<file path="config.mk">
export PLATFORM = asap7
export DESIGN_NAME = fetch_unit
export DESIGN_NICKNAME = d
export VERILOG_FILES = /design/src/rtl/fetch_pkg.sv /design/src/rtl/fetch_queue.sv /design/src/rtl/fetch_unit.sv
export SDC_FILE = /design/constraint.sdc
export NUM_CORES = 1
export LEC_CHECK = 0
export ABC_AREA = 1
export BUFFER_PORTS_ARGS = -buffer_cell BUFx2_ASAP7_75t_R
export CAP_MARGIN = 20
export CORE_MARGIN = 1.5
export CORE_UTILIZATION = 57
export CORNER = TC
export CTS_CLUSTER_DIAMETER = 5
export DETAILED_ROUTE_END_ITERATION = 8
export PLACE_DENSITY_LB_ADDON = 0.25
export SLEW_MARGIN = 20
export SYNTH_ARGS = -nofsm -noshare
export SYNTH_HDL_FRONTEND = slang
export SYNTH_SLANG_ARGS = --single-unit
</file>
<file path="constraint.sdc">
# times in ps, capacitances in fF
create_clock -name clk -period 350 [get_ports clk]
set_clock_uncertainty 20 [all_clocks]
set_input_delay 87.5 -clock clk [delete_from_list [all_inputs] [get_ports clk]]
set_output_delay 87.5 -clock clk [all_outputs]
set_load 2 [all_outputs]
</file>
<file path="src/rtl/fetch_pkg.sv">
// Shared constants for the instruction fetch stage: STOP opcode encoding,
// opcode field position and default bus widths.
package fetch_pkg;

  localparam int ADDR_W_DEF = 8;
  localparam int DATA_W_DEF = 16;

  localparam int OPC_MSB = 15;
  localparam int OPC_LSB = 11;
  localparam int OPC_W   = OPC_MSB - OPC_LSB + 1;

  localparam logic [OPC_W-1:0] OPC_STOP = 5'b10111;

  function automatic logic is_stop(input logic [OPC_W-1:0] opc);
    return opc == OPC_STOP;
  endfunction

endpackage

</file>
<file path="src/rtl/fetch_queue.sv">
// DEPTH-entry prefetch FIFO. Entries shift toward slot 0 on pop, so the head
// is always a plain register (slot 0) with no mux from the write side.
module fetch_queue
  import fetch_pkg::*;
#(
  parameter int W     = DATA_W_DEF + ADDR_W_DEF,
  parameter int DEPTH = 2
) (
  input  logic         clk,
  input  logic         reset_n,
  input  logic         flush,
  input  logic         push,
  input  logic         pop,
  input  logic [W-1:0] wdata,
  output logic [W-1:0] rdata,
  output logic         full,
  output logic         empty
);

  localparam int CW = $clog2(DEPTH + 1);

  logic [DEPTH*W-1:0] store_q, store_d;
  logic [CW-1:0]      count_q, count_d;
  logic [CW-1:0]      wr_idx;
  logic               pop_ok;
  logic               push_ok;

  assign full    = (count_q == CW'(DEPTH));
  assign empty   = (count_q == '0);
  assign pop_ok  = pop & ~empty;
  // A pop frees a slot in the same cycle, so a full queue can still accept.
  assign push_ok = push & (~full | pop_ok);
  assign wr_idx  = count_q - CW'(pop_ok);

  always_comb begin
    store_d = store_q;
    count_d = count_q;
    if (flush) begin
      count_d = '0;
    end else begin
      if (pop_ok) begin
        store_d = store_q >> W;
      end
      for (int i = 0; i < DEPTH; i++) begin
        if (push_ok && (wr_idx == CW'(i))) begin
          store_d[i*W +: W] = wdata;
        end
      end
      count_d = count_q + CW'(push_ok) - CW'(pop_ok);
    end
  end

  always_ff @(posedge clk or negedge reset_n) begin
    if (!reset_n) begin
      store_q <= '0;
      count_q <= '0;
    end else begin
      store_q <= store_d;
      count_q <= count_d;
    end
  end

  assign rdata = store_q[W-1:0];

endmodule

</file>
<file path="src/rtl/fetch_unit.sv">
// Instruction fetch stage: PC, prefetch queue and redirect handling.
// Define FETCH_STOP_HALT_EN to stop fetching after a STOP opcode is fetched.
module fetch_unit
  import fetch_pkg::*;
#(
  parameter int ADDR_W = ADDR_W_DEF,
  parameter int DATA_W = DATA_W_DEF,
  parameter int DEPTH  = 2
) (
  input  logic              clk,
  input  logic              reset_n,
  output logic [ADDR_W-1:0] mem_addr,
  input  logic [DATA_W-1:0] mem_data,
  output logic [DATA_W-1:0] ir_data,
  output logic [ADDR_W-1:0] ir_pc,
  output logic              ir_valid,
  input  logic              ir_ready,
  input  logic              redirect,
  input  logic [ADDR_W-1:0] redirect_addr,
  output logic              halted
);

  localparam int QW = DATA_W + ADDR_W;

  logic [ADDR_W-1:0] pc_q, pc_d;
  logic              halted_q, halted_d;
  logic              q_full, q_empty;
  logic [QW-1:0]     q_head;
  logic              pop;
  logic              fetch;
  logic              stop_hit;

  assign pop   = ir_valid & ir_ready;
  assign fetch = (~q_full | pop) & ~halted_q & ~redirect;

`ifdef FETCH_STOP_HALT_EN
  assign stop_hit = is_stop(mem_data[OPC_MSB:OPC_LSB]);
`else
  assign stop_hit = 1'b0;
`endif

  always_comb begin
    pc_d     = pc_q;
    halted_d = halted_q;
    if (redirect) begin
      pc_d     = redirect_addr;
      halted_d = 1'b0;
    end else if (fetch) begin
      pc_d = pc_q + 1'b1;
      if (stop_hit) begin
        halted_d = 1'b1;
      end
    end
  end

  always_ff @(posedge clk or negedge reset_n) begin
    if (!reset_n) begin
      pc_q     <= '0;
      halted_q <= 1'b0;
    end else begin
      pc_q     <= pc_d;
      halted_q <= halted_d;
    end
  end

  fetch_queue #(
    .W     (QW),
    .DEPTH (DEPTH)
  ) u_queue (
    .clk     (clk),
    .reset_n (reset_n),
    .flush   (redirect),
    .push    (fetch),
    .pop     (pop),
    .wdata   ({mem_data, pc_q}),
    .rdata   (q_head),
    .full    (q_full),
    .empty   (q_empty)
  );

  assign mem_addr = pc_q;
  assign ir_valid = ~q_empty;
  assign ir_data  = q_head[QW-1:ADDR_W];
  assign ir_pc    = q_head[ADDR_W-1:0];
  assign halted   = halted_q;

endmodule

</file>
<file path="asap7_excerpts/config.mk">
# From asap7/config.mk (excerpt)
# A value set with ?= is a default, which the design's own settings replace.
export DONT_USE_CELLS          = *x1p*_ASAP7* *xp*_ASAP7*
export DONT_USE_CELLS          += SDF* ICG*
export IO_PLACER_H             ?= M4
export IO_PLACER_V             ?= M5
export PLACE_DENSITY ?= 0.60
export MIN_ROUTING_LAYER       ?= M2
export MIN_CLK_ROUTING_LAYER   ?= M4
export MAX_ROUTING_LAYER       ?= M7
</file>
<file path="asap7_excerpts/tech.lef">
# From asap7/lef/asap7_tech_1x_201209.lef (excerpt)
LAYER M2
  TYPE ROUTING ;
  DIRECTION HORIZONTAL ;
  WIDTH 0.018 ;
  PITCH 0.045 0.036 ;
END M2
LAYER M3
  TYPE ROUTING ;
  DIRECTION VERTICAL ;
  PITCH 0.036 ;
  WIDTH 0.018 ;
END M3
LAYER M4
  TYPE ROUTING ;
  DIRECTION HORIZONTAL ;
  PITCH 0.048 ;
  WIDTH 0.024 ;
END M4
LAYER M5
  TYPE ROUTING ;
  DIRECTION VERTICAL ;
  PITCH 0.048 ;
  WIDTH 0.024 ;
END M5
LAYER M6
  TYPE ROUTING ;
  DIRECTION HORIZONTAL ;
  PITCH 0.064 ;
  WIDTH 0.032 ;
END M6
LAYER M7
  TYPE ROUTING ;
  DIRECTION VERTICAL ;
  PITCH 0.064 ;
  WIDTH 0.032 ;
  TYPE ROUTING ;
  DIRECTION VERTICAL ;
END M7
# From asap7/lef/asap7sc7p5t_28_R_1x_220121a.lef (excerpt)
SITE asap7sc7p5t
  CLASS CORE ;
  SIZE 0.054 BY 0.270 ;
END asap7sc7p5t
</file>
<file path="asap7_excerpts/setRC.tcl">
# From asap7/setRC.tcl (excerpt)
# kohm/um and fF/um, for estimates until the routed wires are extracted.
set_layer_rc -layer M2 -resistance 4.62311E-02 -capacitance 1.84542E-01
set_layer_rc -layer M3 -resistance 3.63251E-02 -capacitance 1.53955E-01
set_layer_rc -layer M4 -resistance 2.03083E-02 -capacitance 1.89434E-01
set_layer_rc -layer M5 -resistance 1.93005E-02 -capacitance 1.71593E-01
set_layer_rc -layer M6 -resistance 1.18619E-02 -capacitance 1.76146E-01
set_layer_rc -layer M7 -resistance 1.25311E-02 -capacitance 1.47030E-01
set_wire_rc -signal -resistance 3.23151E-02 -capacitance 1.73323E-01
set_wire_rc -clock -resistance 5.13971E-02 -capacitance 1.44549E-01
</file>
<file path="asap7_excerpts/cells.lib">
/* An excerpt, not the whole library; the values are those that the flow read. It holds, for a
   selection of cell families, the type with the most instances after synthesis of the first run. It
   also covers part of the worst setup path after layout of the first run. Some of that path's arcs
   have their delay table, in full. Units and nominal conditions, the same in each file, are given
   once. Other cells, attributes and tables are omitted. */
/* asap7/lib/NLDM/asap7sc7p5t_INVBUF_RVT_TT_nldm_220122.lib.gz */
library (asap7sc7p5t_INVBUF_RVT_TT_nldm_211120) {
  delay_model : table_lookup;
  capacitive_load_unit (1,ff);
  leakage_power_unit : "1pW";
  time_unit : "1ps";
  voltage_unit : "1V";
  input_threshold_pct_fall : 50;
  input_threshold_pct_rise : 50;
  nom_temperature : 25;
  nom_voltage : 0.7;
  output_threshold_pct_fall : 50;
  output_threshold_pct_rise : 50;
  slew_lower_threshold_pct_fall : 10;
  slew_lower_threshold_pct_rise : 10;
  slew_upper_threshold_pct_fall : 90;
  slew_upper_threshold_pct_rise : 90;
  operating_conditions (PVT_0P7V_25C) {
    process : 1;
    temperature : 25;
    voltage : 0.7;
  }
  lu_table_template (delay_template_7x7_x1) {
    variable_1 : input_net_transition;
    variable_2 : total_output_net_capacitance;
  }
  cell (BUFx2_ASAP7_75t_R) {
    area : 0.0729;
    leakage_power () {
      value : 136.426;
    }
    pin (Y) {
      direction : output;
      function : "A";
    }
    pin (A) {
      direction : input;
      capacitance : 0.534279;
      rise_capacitance : 0.534279;
      fall_capacitance : 0.53423;
    }
  }
  cell (INVx1_ASAP7_75t_R) {
    area : 0.04374;
    leakage_power () {
      value : 51.1588;
    }
    pin (Y) {
      direction : output;
      function : "!A";
      timing () {
        related_pin : "A";
        timing_sense : negative_unate;
        timing_type : combinational;
        cell_rise (delay_template_7x7_x1) {
          index_1 ("5, 10, 20, 40, 80, 160, 320");
          index_2 ("0.72, 1.44, 2.88, 5.76, 11.52, 23.04, 46.08");
          values ( \
            "6.90715, 9.84125, 15.5755, 26.9756, 49.6911, 95.0852, 185.841", \
            "8.69936, 11.6159, 17.3129, 28.738, 51.4415, 96.774, 187.526", \
            "11.5932, 15.2686, 21.1646, 32.4575, 55.0418, 100.506, 191.151", \
            "15.6899, 20.6986, 28.2361, 39.9619, 62.513, 107.798, 198.791", \
            "21.0838, 28.1233, 38.7407, 54.3196, 77.9532, 123.03, 213.516", \
            "28.5652, 38.3047, 53.061, 74.7708, 106.1, 154.007, 243.749", \
            "38.8422, 52.0426, 72.259, 102.852, 146.785, 210.057, 305.864" \
          );
        }
      }
    }
    pin (A) {
      direction : input;
      capacitance : 0.619928;
      rise_capacitance : 0.619928;
      fall_capacitance : 0.619647;
    }
  }
}
/* asap7/lib/NLDM/asap7sc7p5t_OA_RVT_TT_nldm_211120.lib.gz */
library (asap7sc7p5t_OA_RVT_TT_nldm_211120) {
  cell (OAI21x1_ASAP7_75t_R) {
    area : 0.11664;
    leakage_power () {
      value : 140.085;
    }
    pin (Y) {
      direction : output;
      function : "(!A1 * !A2) + (!B)";
    }
    pin (A1) {
      direction : input;
      capacitance : 1.1124;
      rise_capacitance : 1.1124;
      fall_capacitance : 1.09705;
    }
    pin (A2) {
      direction : input;
      capacitance : 0.952497;
      rise_capacitance : 0.952497;
      fall_capacitance : 0.952422;
    }
    pin (B) {
      direction : input;
      capacitance : 1.25069;
      rise_capacitance : 1.24855;
      fall_capacitance : 1.25069;
    }
  }
}
/* asap7/lib/NLDM/asap7sc7p5t_SEQ_RVT_TT_nldm_220123.lib */
library (asap7sc7p5t_SEQ_RVT_TT_nldm_220123) {
  lu_table_template (delay_template_7x7) {
    variable_1 : input_net_transition;
    variable_2 : total_output_net_capacitance;
  }
  cell (DFFASRHQNx1_ASAP7_75t_R) {
    area : 0.37908;
    leakage_power () {
      value : 288.555;
    }
    pin (QN) {
      direction : output;
      function : "IQN";
      timing () {
        related_pin : "CLK";
        timing_sense : non_unate;
        timing_type : rising_edge;
        cell_fall (delay_template_7x7) {
          index_1 ("5, 10, 20, 40, 80, 160, 320");
          index_2 ("0.72, 1.44, 2.88, 5.76, 11.52, 23.04, 46.08");
          values ( \
            "52.3163, 58.133, 67.2161, 80.6453, 102.26, 141.037, 216.121", \
            "54.0278, 59.8579, 68.9454, 82.3745, 103.994, 142.767, 217.848", \
            "57.3852, 63.2169, 72.3062, 85.7377, 107.359, 146.133, 221.215", \
            "63.0432, 68.8819, 77.9739, 91.4094, 113.046, 151.79, 226.828", \
            "71.2421, 77.1001, 86.1947, 99.6339, 121.274, 160.028, 235.072", \
            "82.509, 88.3227, 97.4044, 110.844, 132.466, 171.227, 246.26", \
            "97.6352, 103.419, 112.47, 125.896, 147.549, 186.348, 261.403" \
          );
        }
      }
    }
    pin (CLK) {
      direction : input;
      capacitance : 0.462899;
      rise_capacitance : 0.462899;
      fall_capacitance : 0.461096;
    }
    pin (D) {
      direction : input;
      capacitance : 0.561679;
      rise_capacitance : 0.561679;
      fall_capacitance : 0.558755;
    }
    pin (RESETN) {
      direction : input;
      capacitance : 0.73979;
      rise_capacitance : 0.73979;
      fall_capacitance : 0.737324;
    }
    pin (SETN) {
      direction : input;
      capacitance : 1.07945;
      rise_capacitance : 1.07724;
      fall_capacitance : 1.07945;
    }
    ff (IQN,IQNN) {
      clear : "!SETN";
      clocked_on : "CLK";
      next_state : "!D";
      preset : "!RESETN";
    }
  }
}
/* asap7/lib/NLDM/asap7sc7p5t_SIMPLE_RVT_TT_nldm_211120.lib.gz */
library (asap7sc7p5t_SIMPLE_RVT_TT_nldm_211120) {
  cell (NAND2x1_ASAP7_75t_R) {
    area : 0.08748;
    leakage_power () {
      value : 91.2355;
    }
    pin (Y) {
      direction : output;
      function : "(!A) + (!B)";
    }
    pin (A) {
      direction : input;
      capacitance : 0.990183;
      rise_capacitance : 0.990183;
      fall_capacitance : 0.953971;
    }
    pin (B) {
      direction : input;
      capacitance : 0.990331;
      rise_capacitance : 0.988843;
      fall_capacitance : 0.990331;
    }
  }
}
</file>
After elaboration in Yosys (flattened, before gate mapping)
Cells that the tools add are included. Widths: inputs -> output; s select.

Output and inout port bits: 34. Input port bits: 28. Register bits: 59.

Add/subtract/negate cells: 4. Equal/unequal tests: 2. Bitwise gates (word level): 11. Reductions and logical operators: 9. Mux-type cells: 7.

Operator list (number): $mux 24 (2); $mux 48 (1); $mux 8 (2); $add 8x1->8 const B (1); $reduce_bool 2->1 (3); $and 1x1->1 (5); $logic_not 2->1 (2); $not 1->1 (4); $reduce_and 2->1 (2); $sub 2x1->2 (2); $add 2x1->2 (1); $eq 2x1->1 const B (1); $eq 2x2->1 const B (1); $logic_and 1x1->1 (2); $mux 2 (1); $or 1x1->1 (2); $mux 1 (1).

Logic depth before layout (Yosys ltp)
Gate-level depths: netlist of the first run.

Word-level depth: 10. Mapped depth: 7. Depth with buffers taken out: 6.

Modules after synthesis
A second synthesis of the first run with hierarchy kept.

Cells, all modules: 360. Area total of the unflattened synthesis: 52.138 um^2.

Modules (own cells, without submodules): fetch_queue (cells each 291, area each 42.442 um^2, times used 1); fetch_unit (cells each 69, area each 9.696 um^2, times used 1).

Worst setup path after synthesis of the first run
No wires, ideal clock.

Kind: in2reg. From: input port ir_ready. To: register u_queue.store_q[30]. Library setup time: 28.6 ps. Data arrival time: 224.7 ps. Path slack: 76.7 ps. Buffers on the path: 2. Stages on the path: 6. Path through: BUFx6f > AND3x1 > AO21x2 > NAND2x2 > BUFx12f > OAI21x1.

Word-level cells in the longest chain between the ends: 8. Elaborated cells between the ends (all ways): 13. Classes of those cells: 1 x add/sub; 1 x eq/ne; 1 x mux; 7 x bitwise; 3 x reduce/logical.

RTL lines: start, declared (RTL line fetch_unit.sv:17) `input logic ir_ready,`; $and 1x1->1 (*) (RTL line fetch_unit.sv:33) `assign pop = ir_valid & ir_ready;`; branches (longest 7 deep; another with $sub 2x1->2); end signal, assigned (RTL line fetch_queue.sv:58) `store_q <= store_d;`; end, declared (RTL line fetch_queue.sv:22) `logic [DEPTH*W-1:0] store_q, store_d;`.

Mark *: on every way between the ends. A chain may end at the register's enable or synchronous reset.

Worst setup path after layout of the first run
From: register u_queue.count_q[1]. To: output port ir_valid.

Word-level cells in the longest chain between the ends: 2.

RTL lines: start, declared (RTL line fetch_queue.sv:23) `logic [CW-1:0] count_q, count_d;`; start signal, assigned (RTL line fetch_queue.sv:59) `count_q <= count_d;`; $logic_not 2->1 (RTL line fetch_queue.sv:29) `assign empty = (count_q == '0);`; $not 1->1 (RTL line fetch_unit.sv:82) `assign ir_valid = ~q_empty;`; end, declared (RTL line fetch_unit.sv:16) `output logic ir_valid,`.

No other way between the ends.

The excerpt's cells in the synthesized netlist of the first run
Cells by type: INVx1 (number 76, total area 3.324 um^2); DFFASRHQNx1 (number 58, total area 21.987 um^2); OAI21x1 (number 55, total area 6.415 um^2); NAND2x1 (number 50, total area 4.374 um^2); BUFx2 (number 31, total area 2.260 um^2); other types (27) (number 106, total area 11.562 um^2); total (number 376, total area 49.922 um^2).

Slew, load and delay along the final worst setup path of the first run
Extracted parasitics: loads include the wires, and delays are computed at the effective capacitance, not at the whole load.

Kind: reg2out. Launch clock arrival: 59.5 ps.

Arcs: DFFASRHQNx1 (timing arc CLK to QN, edges rise to fall, wire delay to the input 0.0 ps, input transition 28.3 ps, fanout 6, load capacitance 6.61 fF, arc delay 90.9 ps, arrival at the output 150.4 ps); AND2x4 (timing arc A to Y, edges fall to fall, wire delay to the input 0.7 ps, input transition 64.0 ps, fanout 3, load capacitance 2.52 fF, arc delay 36.7 ps, arrival at the output 187.8 ps); INVx1 (timing arc A to Y, edges fall to rise, wire delay to the input 0.1 ps, input transition 11.0 ps, fanout 1, load capacitance 0.59 fF, arc delay 8.4 ps, arrival at the output 196.4 ps); BUFx2 (timing arc A to Y, edges rise to rise, wire delay to the input 0.0 ps, input transition 8.8 ps, fanout 1, load capacitance 2.17 fF, arc delay 20.1 ps, arrival at the output 216.6 ps).

Data arrival time: 216.8 ps. Data required time: 242.5 ps. Path slack: 25.7 ps.

==> results.py, run 1 <==
metrics = {
    "sta": {
        "finalHoldViolations": 0,
        "max_freq_mhz": 3080,
        "layout_min_cycle_time_ps": 324,
        "slew_headroom_pct": 57.7,
        "fin_crit_sh_pct": 92.6,
        "rsz0062_at_grt": "no",
        "worstMarginPinSlew_ps": 135,
        "setup_viol": 0,
        "maxSlewViolCount": 0,
        "setup_tns_ps": 0,
        "setup_ws_ps": 25.7,
    },
    "placement": {
        "dp_hpwl_microns": 604,
        "dpl_cell_area_sq_um": 55.6,
        "place_ws_ps": 46.0,
        "portBuffers": 60,
        "gp_congestion": 0.511,
    },
    "logic_synthesis": {
        "synth_area_leaders": "DFFASRHQNx1, OAI21x1, NAND2x1, INVx1, NOR2x1",
        "synth-main-ff-cell": "DFFASRHQNx1",
        "synth_compound_area_share_pct": 21.8,
        "synth_fa_ha_area_share_pct": 0,
        "ys_async_sr_fraction_pct": 100,
        "synth_cell_types": 32,
        "synthXorXnorAreaFrac_pct": 0.964,
        "synth.avg_cell_area_sq_um": 0.133,
        "synth-seq-cells": 58,
        "synthSimpleGateAreaFrac_pct": 17.8,
        "synth_comb_area_leader": "compound AO/OA/AOI/OAI gates",
        "synth_largest_area_cell": "DFFASRHQNx1",
        "yosysSeqAreaShare_pct": 44.0,
        "yosysWarnings": 1,
        "netlist_instances": 376,
        "synth_top_area_share_pct": 44.0,
        "syn_area_sq_um": 49.9,
    },
    "clock_tree": {
        "cts_resized": 0,
        "cts.clk_slew.worst_paths_ps": 28,
        "root_buffer": "BUFx2",
        "cts_tree": "built",
        "cts_inserted_buffers": 9,
        "ctsHtreeMaxLevel": 3,
        "clk_latency_ps": 60,
        "cts.sinks": 58,
        "cts_setup_buffers": 0,
        "cts_hold_repair.buffers": 0,
        "cts_buffer_depth": 2,
    },
    "pwr": {
        "comb_power_share_pct": 35.3,
        "seqPwrFrac_pct": 40.8,
        "p_per_area_nw_per_um2": 10100,
        "switching_power_uw": 216,
        "vdd_drop_max_mv": 2.71,
        "p_clk_share_pct": 23.9,
        "swShare_pct": 37.4,
        "intPower_uw": 362,
        "p_leak_nw": 35.0,
    },
    "detailed_routing": {
        "wirelength_microns": 807,
        "drc": 0,
        "dr.pass1.iters": 3,
        "vias": 3161,
        "antenna_left": 0,
        "dr.first_iter.drc_count": 63,
        "vias_per_cell": 5.86,
        "wl_per_cell_microns": 1.50,
    },
    "die": {
        "dieArea_sq_um": 153,
        "row_count": 34,
        "die-height_microns": 12.4,
        "core_area_sq_um": 85.8,
        "start_util_pct": 58.2,
        "die_w_microns": 12.4,
        "pin_count": 62,
    },
    "setup_path": {
        "rrSetupSlack_ps": 54,
        "cp.arrival_ps": 217,
        "crit_path_start_kind": "flip-flop",
        "cp_data_required_time_ps": 243,
        "end_kind": "output port",
        "cp_max_fo": 6,
        "path_class": "flip-flop to output port",
    },
    "layout": {
        "layout_commonest_cell": "INVx1",
        "layout_common_cells": "INVx1, BUFx2, DFFASRHQNx1, TIEHIx1, OAI21x1",
        "num_antenna_cells": 0,
        "drive_gt1_share_pct": 22.3,
        "design_area_sq_um": 57.1,
        "area_delta_synth_final_pct": 14.4,
        "seq_area_sq_um": 22.0,
        "nets": 495,
        "nFillCells": 479,
        "multi_input_area_sq_um": 20.2,
    },
    "global_routing": {
        "grt_pass1_wl_microns": 1380,
        "overflow": 0,
        "gr-usage-all-layers_pct": 6.88,
        "grt_max_degree": 59,
        "grt_pass1_vias": 3065,
    },
    "hold_path": {
        "hp-class": "input port to asynchronous set/reset pin",
    },
    "run": {
        "drv_cap": 0,
    },
    "run_status": {
        "status": "completed",
    },
}
## cells in the mapped netlist (2+ instances only)
cell	count
OA21x2	2
NOR3x1	3
BUFx2	31
INVx2	2
NOR2x1	26
AOI22x1	3
INVx1	76
OR3x1	2
NAND2x1	50
AND2x2	8
INVx3	3
BUFx6f	4
AOI21x1	5
OAI22x1	9
BUFx4f	2
OAI21x1	55
BUFx12f	2
BUFx3	4
DFFASRHQNx1	58
XOR2x2	2
AO21x1	18
## kinds of logic after synthesis
group / Yosys count
DFF: 58
buffers and inverters: 124
and+or+nand+nor: 95
other: 2
AOI/OAI and AO/OA: 94
xor gates and xnor gates: 3
## path summary, 6_finish.rpt
path | depth (start not counted) | startpoint | to
max | 3 | u_queue.count_q[1] | ir_valid
min reg2reg | 1 | u_queue.store_q[7] | u_queue.store_q[7]
max in group asynchronous | 2 | reset_n | u_queue.store_q[32]
min | 2 | reset_n | u_queue.store_q[14]
max reg2reg | 5 | u_queue.count_q[1] | u_queue.store_q[33]
min in group clk | 3 | redirect_addr[6] | mem_addr[6]
## sequential cells by signal, indices dropped and copies added (netlist names)
name             cells
mem_addr             8
u_queue.count_q      2
u_queue.store_q     48
## layout make-up
| class | instances | share of cell area (%) |
|---|---|---|
| clock buffers | 14 | 2.55 |
| clock inverters | 1 | 0.128 |
| flip-flops and latches | 58 | 38.5 |
| repair buffers | 66 | 8.99 |
| tie cells | 59 | 4.52 |
| inverters | 81 | 6.41 |
| multi-input cells | 192 | 35.4 |
| well taps | 68 | 3.47 |
## critical path, stage by stage, from the launching register on
cell and delay [ps]:
DFFASRHQNx1 91, AND2x4 37, INVx1 8, BUFx2 20
## power groups by stage
stage	Clock (mW)	Combinational, mW	Sequential, mW
4_1_cts	0.138	0.206	0.236
3_5_place_dp	0	0.205	0.241
2_1_floorplan	0	0.185	0.235
5_1_grt	0.145	0.218	0.238
3_3_place_gp	0	0.203	0.240
6_report	0.138	0.204	0.236
## layer usage
metal	routed length, microns	share of wire [%]	GRT usage, %	vias up
M7	0	0	0	-
M6	0	0	0	0
M5	36	4.5	2.57	0
M4	73	9.0	2.16	39
M3	389	48	13.6	162
M2	308	38	15.4	1718
M1	-	-	-	1242
## stage by stage
stage          hold WS, ps  std cells  util [%]  total power, mW
2_1_floorplan         35.8        433         -            0.421
3_3_place_gp          38.1        524      64.8            0.444
3_5_place_dp          37.9        524      64.8            0.446
4_1_cts               21.9        539      66.6            0.581
5_1_grt               18.7        539      66.6            0.601
6_report              22.3        539      66.6            0.578
Power figures use the tool's default switching activity.
==> inputs of run 2 (changes only) <==
--- a/config.mk
+++ b/config.mk
@@ -10,2 +10,3 @@
 export CAP_MARGIN = 20
+export CORE_ASPECT_RATIO = 2
 export CORE_MARGIN = 1.5
==> constraint.sdc (replaced) <==
# times in ps, capacitances in fF
create_clock -name clk -period 350 [get_ports clk]
set_clock_uncertainty 20 [all_clocks]
set_input_delay 0 -clock clk [delete_from_list [all_inputs] [get_ports clk]]
set_output_delay 0 -clock clk [all_outputs]
set_load 2 [all_outputs]
==> results.py, run 2 (synthesis gave the netlist of run 1 again) <==
metrics = {
    "run_status": {
        "status": "finished, violations left",
        "violations": "hold timing",
    },
    "sta": {
        "slew_headroom_pct": 56.9,
        "setup_viol": 0,
        "finalHoldWorstSlack_ps": -0.169,
        "setup_tns_ps": 0,
        "maxSlewViolCount": 0,
        "rsz0062_at_grt": "no",
        "finalHoldViolations": 1,
        "layout_min_cycle_time_ps": 321,
        "worstMarginPinSlew_ps": 138,
        "setup_ws_ps": 29.0,
        "fin_crit_sh_pct": 91.7,
        "max_freq_mhz": 3120,
    },
    "detailed_routing": {
        "antenna_left": 0,
        "drc": 0,
        "vias": 3768,
        "vias_per_cell": 5.34,
        "wirelength_microns": 1050,
        "dr.pass1.iters": 4,
        "dr.first_iter.drc_count": 50,
        "wl_per_cell_microns": 1.48,
    },
    "setup_path": {
        "cp.arrival_ps": 346,
        "crit_family": "buffers and inverters",
        "rrSetupSlack_ps": 29,
        "crit_slowest_cell": "DFFASRHQNx1",
        "reg2reg_to": "u_queue.store_q[12]",
        "reg2reg_depth": 7,
        "crit_path_frequent_cell": "BUFx2",
        "end_kind": "flip-flop",
        "timing.rr.start": "u_queue.count_q[0]",
        "critPathMaxStageDelay_ps": 81,
        "crit_path_start_kind": "flip-flop",
        "cp_max_fo": 15,
        "crit_chain": "INVx1 -> AO211x2 -> BUFx3 -> NOR2x1 -> BUFx2 -> OAI21x1 -> BUFx2",
        "worst-path-stages": 7,
        "cp_num_buf_inv": 4,
        "path_class": "flip-flop to flip-flop",
        "cp_data_required_time_ps": 375,
    },
    "layout": {
        "nFillCells": 404,
        "num_antenna_cells": 0,
        "area_delta_synth_final_pct": 37.3,
        "final_cells": 706,
        "nets": 633,
        "design_area_sq_um": 68.6,
        "layout_commonest_cell": "BUFx2",
        "regMostFlops": "u_queue.store_q",
        "drive_gt1_share_pct": 40.0,
        "layout_common_cells": "BUFx2, INVx1, DFFASRHQNx1, TIEHIx1, OAI21x1",
        "largest_register_ffs": 48,
        "multi_input_area_sq_um": 20.2,
        "seq_area_sq_um": 22.0,
    },
    "die": {
        "start_util_pct": 58.5,
        "dieArea_sq_um": 156,
        "row_count": 48,
        "core_area_sq_um": 85.4,
        "die_w_microns": 9.62,
        "die-height_microns": 16.2,
        "pin_count": 62,
    },
    "global_routing": {
        "grt_pass1_wl_microns": 1700,
        "gr-usage-all-layers_pct": 8.45,
        "overflow": 0,
        "grt_pass1_vias": 3770,
        "grt_max_degree": 59,
    },
    "clock_tree": {
        "root_buffer": "BUFx4",
        "cts_inserted_buffers": 9,
        "cts_tree": "built",
        "cts.clk_slew.worst_paths_ps": 21,
        "ctsHtreeMaxLevel": 3,
        "cts_buffer_depth": 2,
        "cts_hold_repair.buffers": 114,
        "cts_setup_buffers": 0,
        "cts_resized": 0,
        "clk_latency_ps": 61,
        "cts.sinks": 58,
    },
    "run": {
        "drv_cap": 0,
    },
    "placement": {
        "place_ws_ps": 59.7,
        "portBuffers": 60,
        "dpl_cell_area_sq_um": 56.1,
        "placed_cells": 551,
        "dp_hpwl_microns": 652,
        "gp_congestion": 0.536,
    },
    "hold_path": {
        "hp-class": "input port to flip-flop",
        "min_to": "u_queue.store_q[5]",
        "hold_path_depth": 5,
        "min_from": "ir_ready",
    },
    "pwr": {
        "switching_power_uw": 236,
        "comb_power_share_pct": 38.2,
        "vdd_drop_max_mv": 2.69,
        "swShare_pct": 36.5,
        "seqPwrFrac_pct": 36.5,
        "p_per_area_nw_per_um2": 9430,
        "p_leak_nw": 45.9,
        "p_clk_share_pct": 25.3,
        "intPower_uw": 411,
    },
}
run 2: cell type report:
class	instances	area share, %
tap	96	4.08
clock buffer	13	2.40
tie	59	3.76
inverter	81	5.34
sequential	58	32.1
clock inverter	3	0.340
multi-input combinational	192	29.5
timing repair buffer	204	22.5
run 2: worst max path at each step:
stage | startpoint | end | slack [ps]
detailed placement | u_queue.count_q[1] | u_queue.store_q[36] | 60
global route | u_queue.count_q[0] | u_queue.store_q[12] | 20
global placement | u_queue.count_q[1] | u_queue.store_q[40] | 67
CTS | u_queue.count_q[0] | u_queue.store_q[12] | 32
floorplan | u_queue.count_q[1] | u_queue.store_q[30] | 80
finish | u_queue.count_q[0] | u_queue.store_q[12] | 29
run 2: per-stage QoR:
step | total power [mW] | utilization (%) | hold WS, ps
finish | 0.646 | 80.3 | -0.169
global route | 0.670 | 80.3 | 1.26
CTS | 0.638 | 77.7 | -50.0
detailed placement | 0.447 | 65.7 | 4.34
global placement | 0.444 | 65.7 | 3.71
floorplan | 0.421 | - | -41.2
run 2: power groups by stage:
stage,combinational (mW),sequential [mW],clock (mW)
after floorplan,0.185,0.235,0
after global placement,0.204,0.240,0
after detailed placement,0.206,0.240,0
after CTS,0.238,0.236,0.164
after global routing,0.261,0.238,0.171
final,0.247,0.236,0.164
run 2: routing by layer:
layer	wire, microns	track usage [%]
M3	603	18.7
M4	74	2.60
M7	0	0
M5	47	3.18
M2	321	16.4
M6	0	0
run 2: worst register-to-register path, stage by stage, from the launching register on:
cell and delay [ps]:
DFFASRHQNx1 81, INVx1 26, AO211x2 61, BUFx3 47, NOR2x1 18, BUFx2 22, OAI21x1 11, BUFx2 19
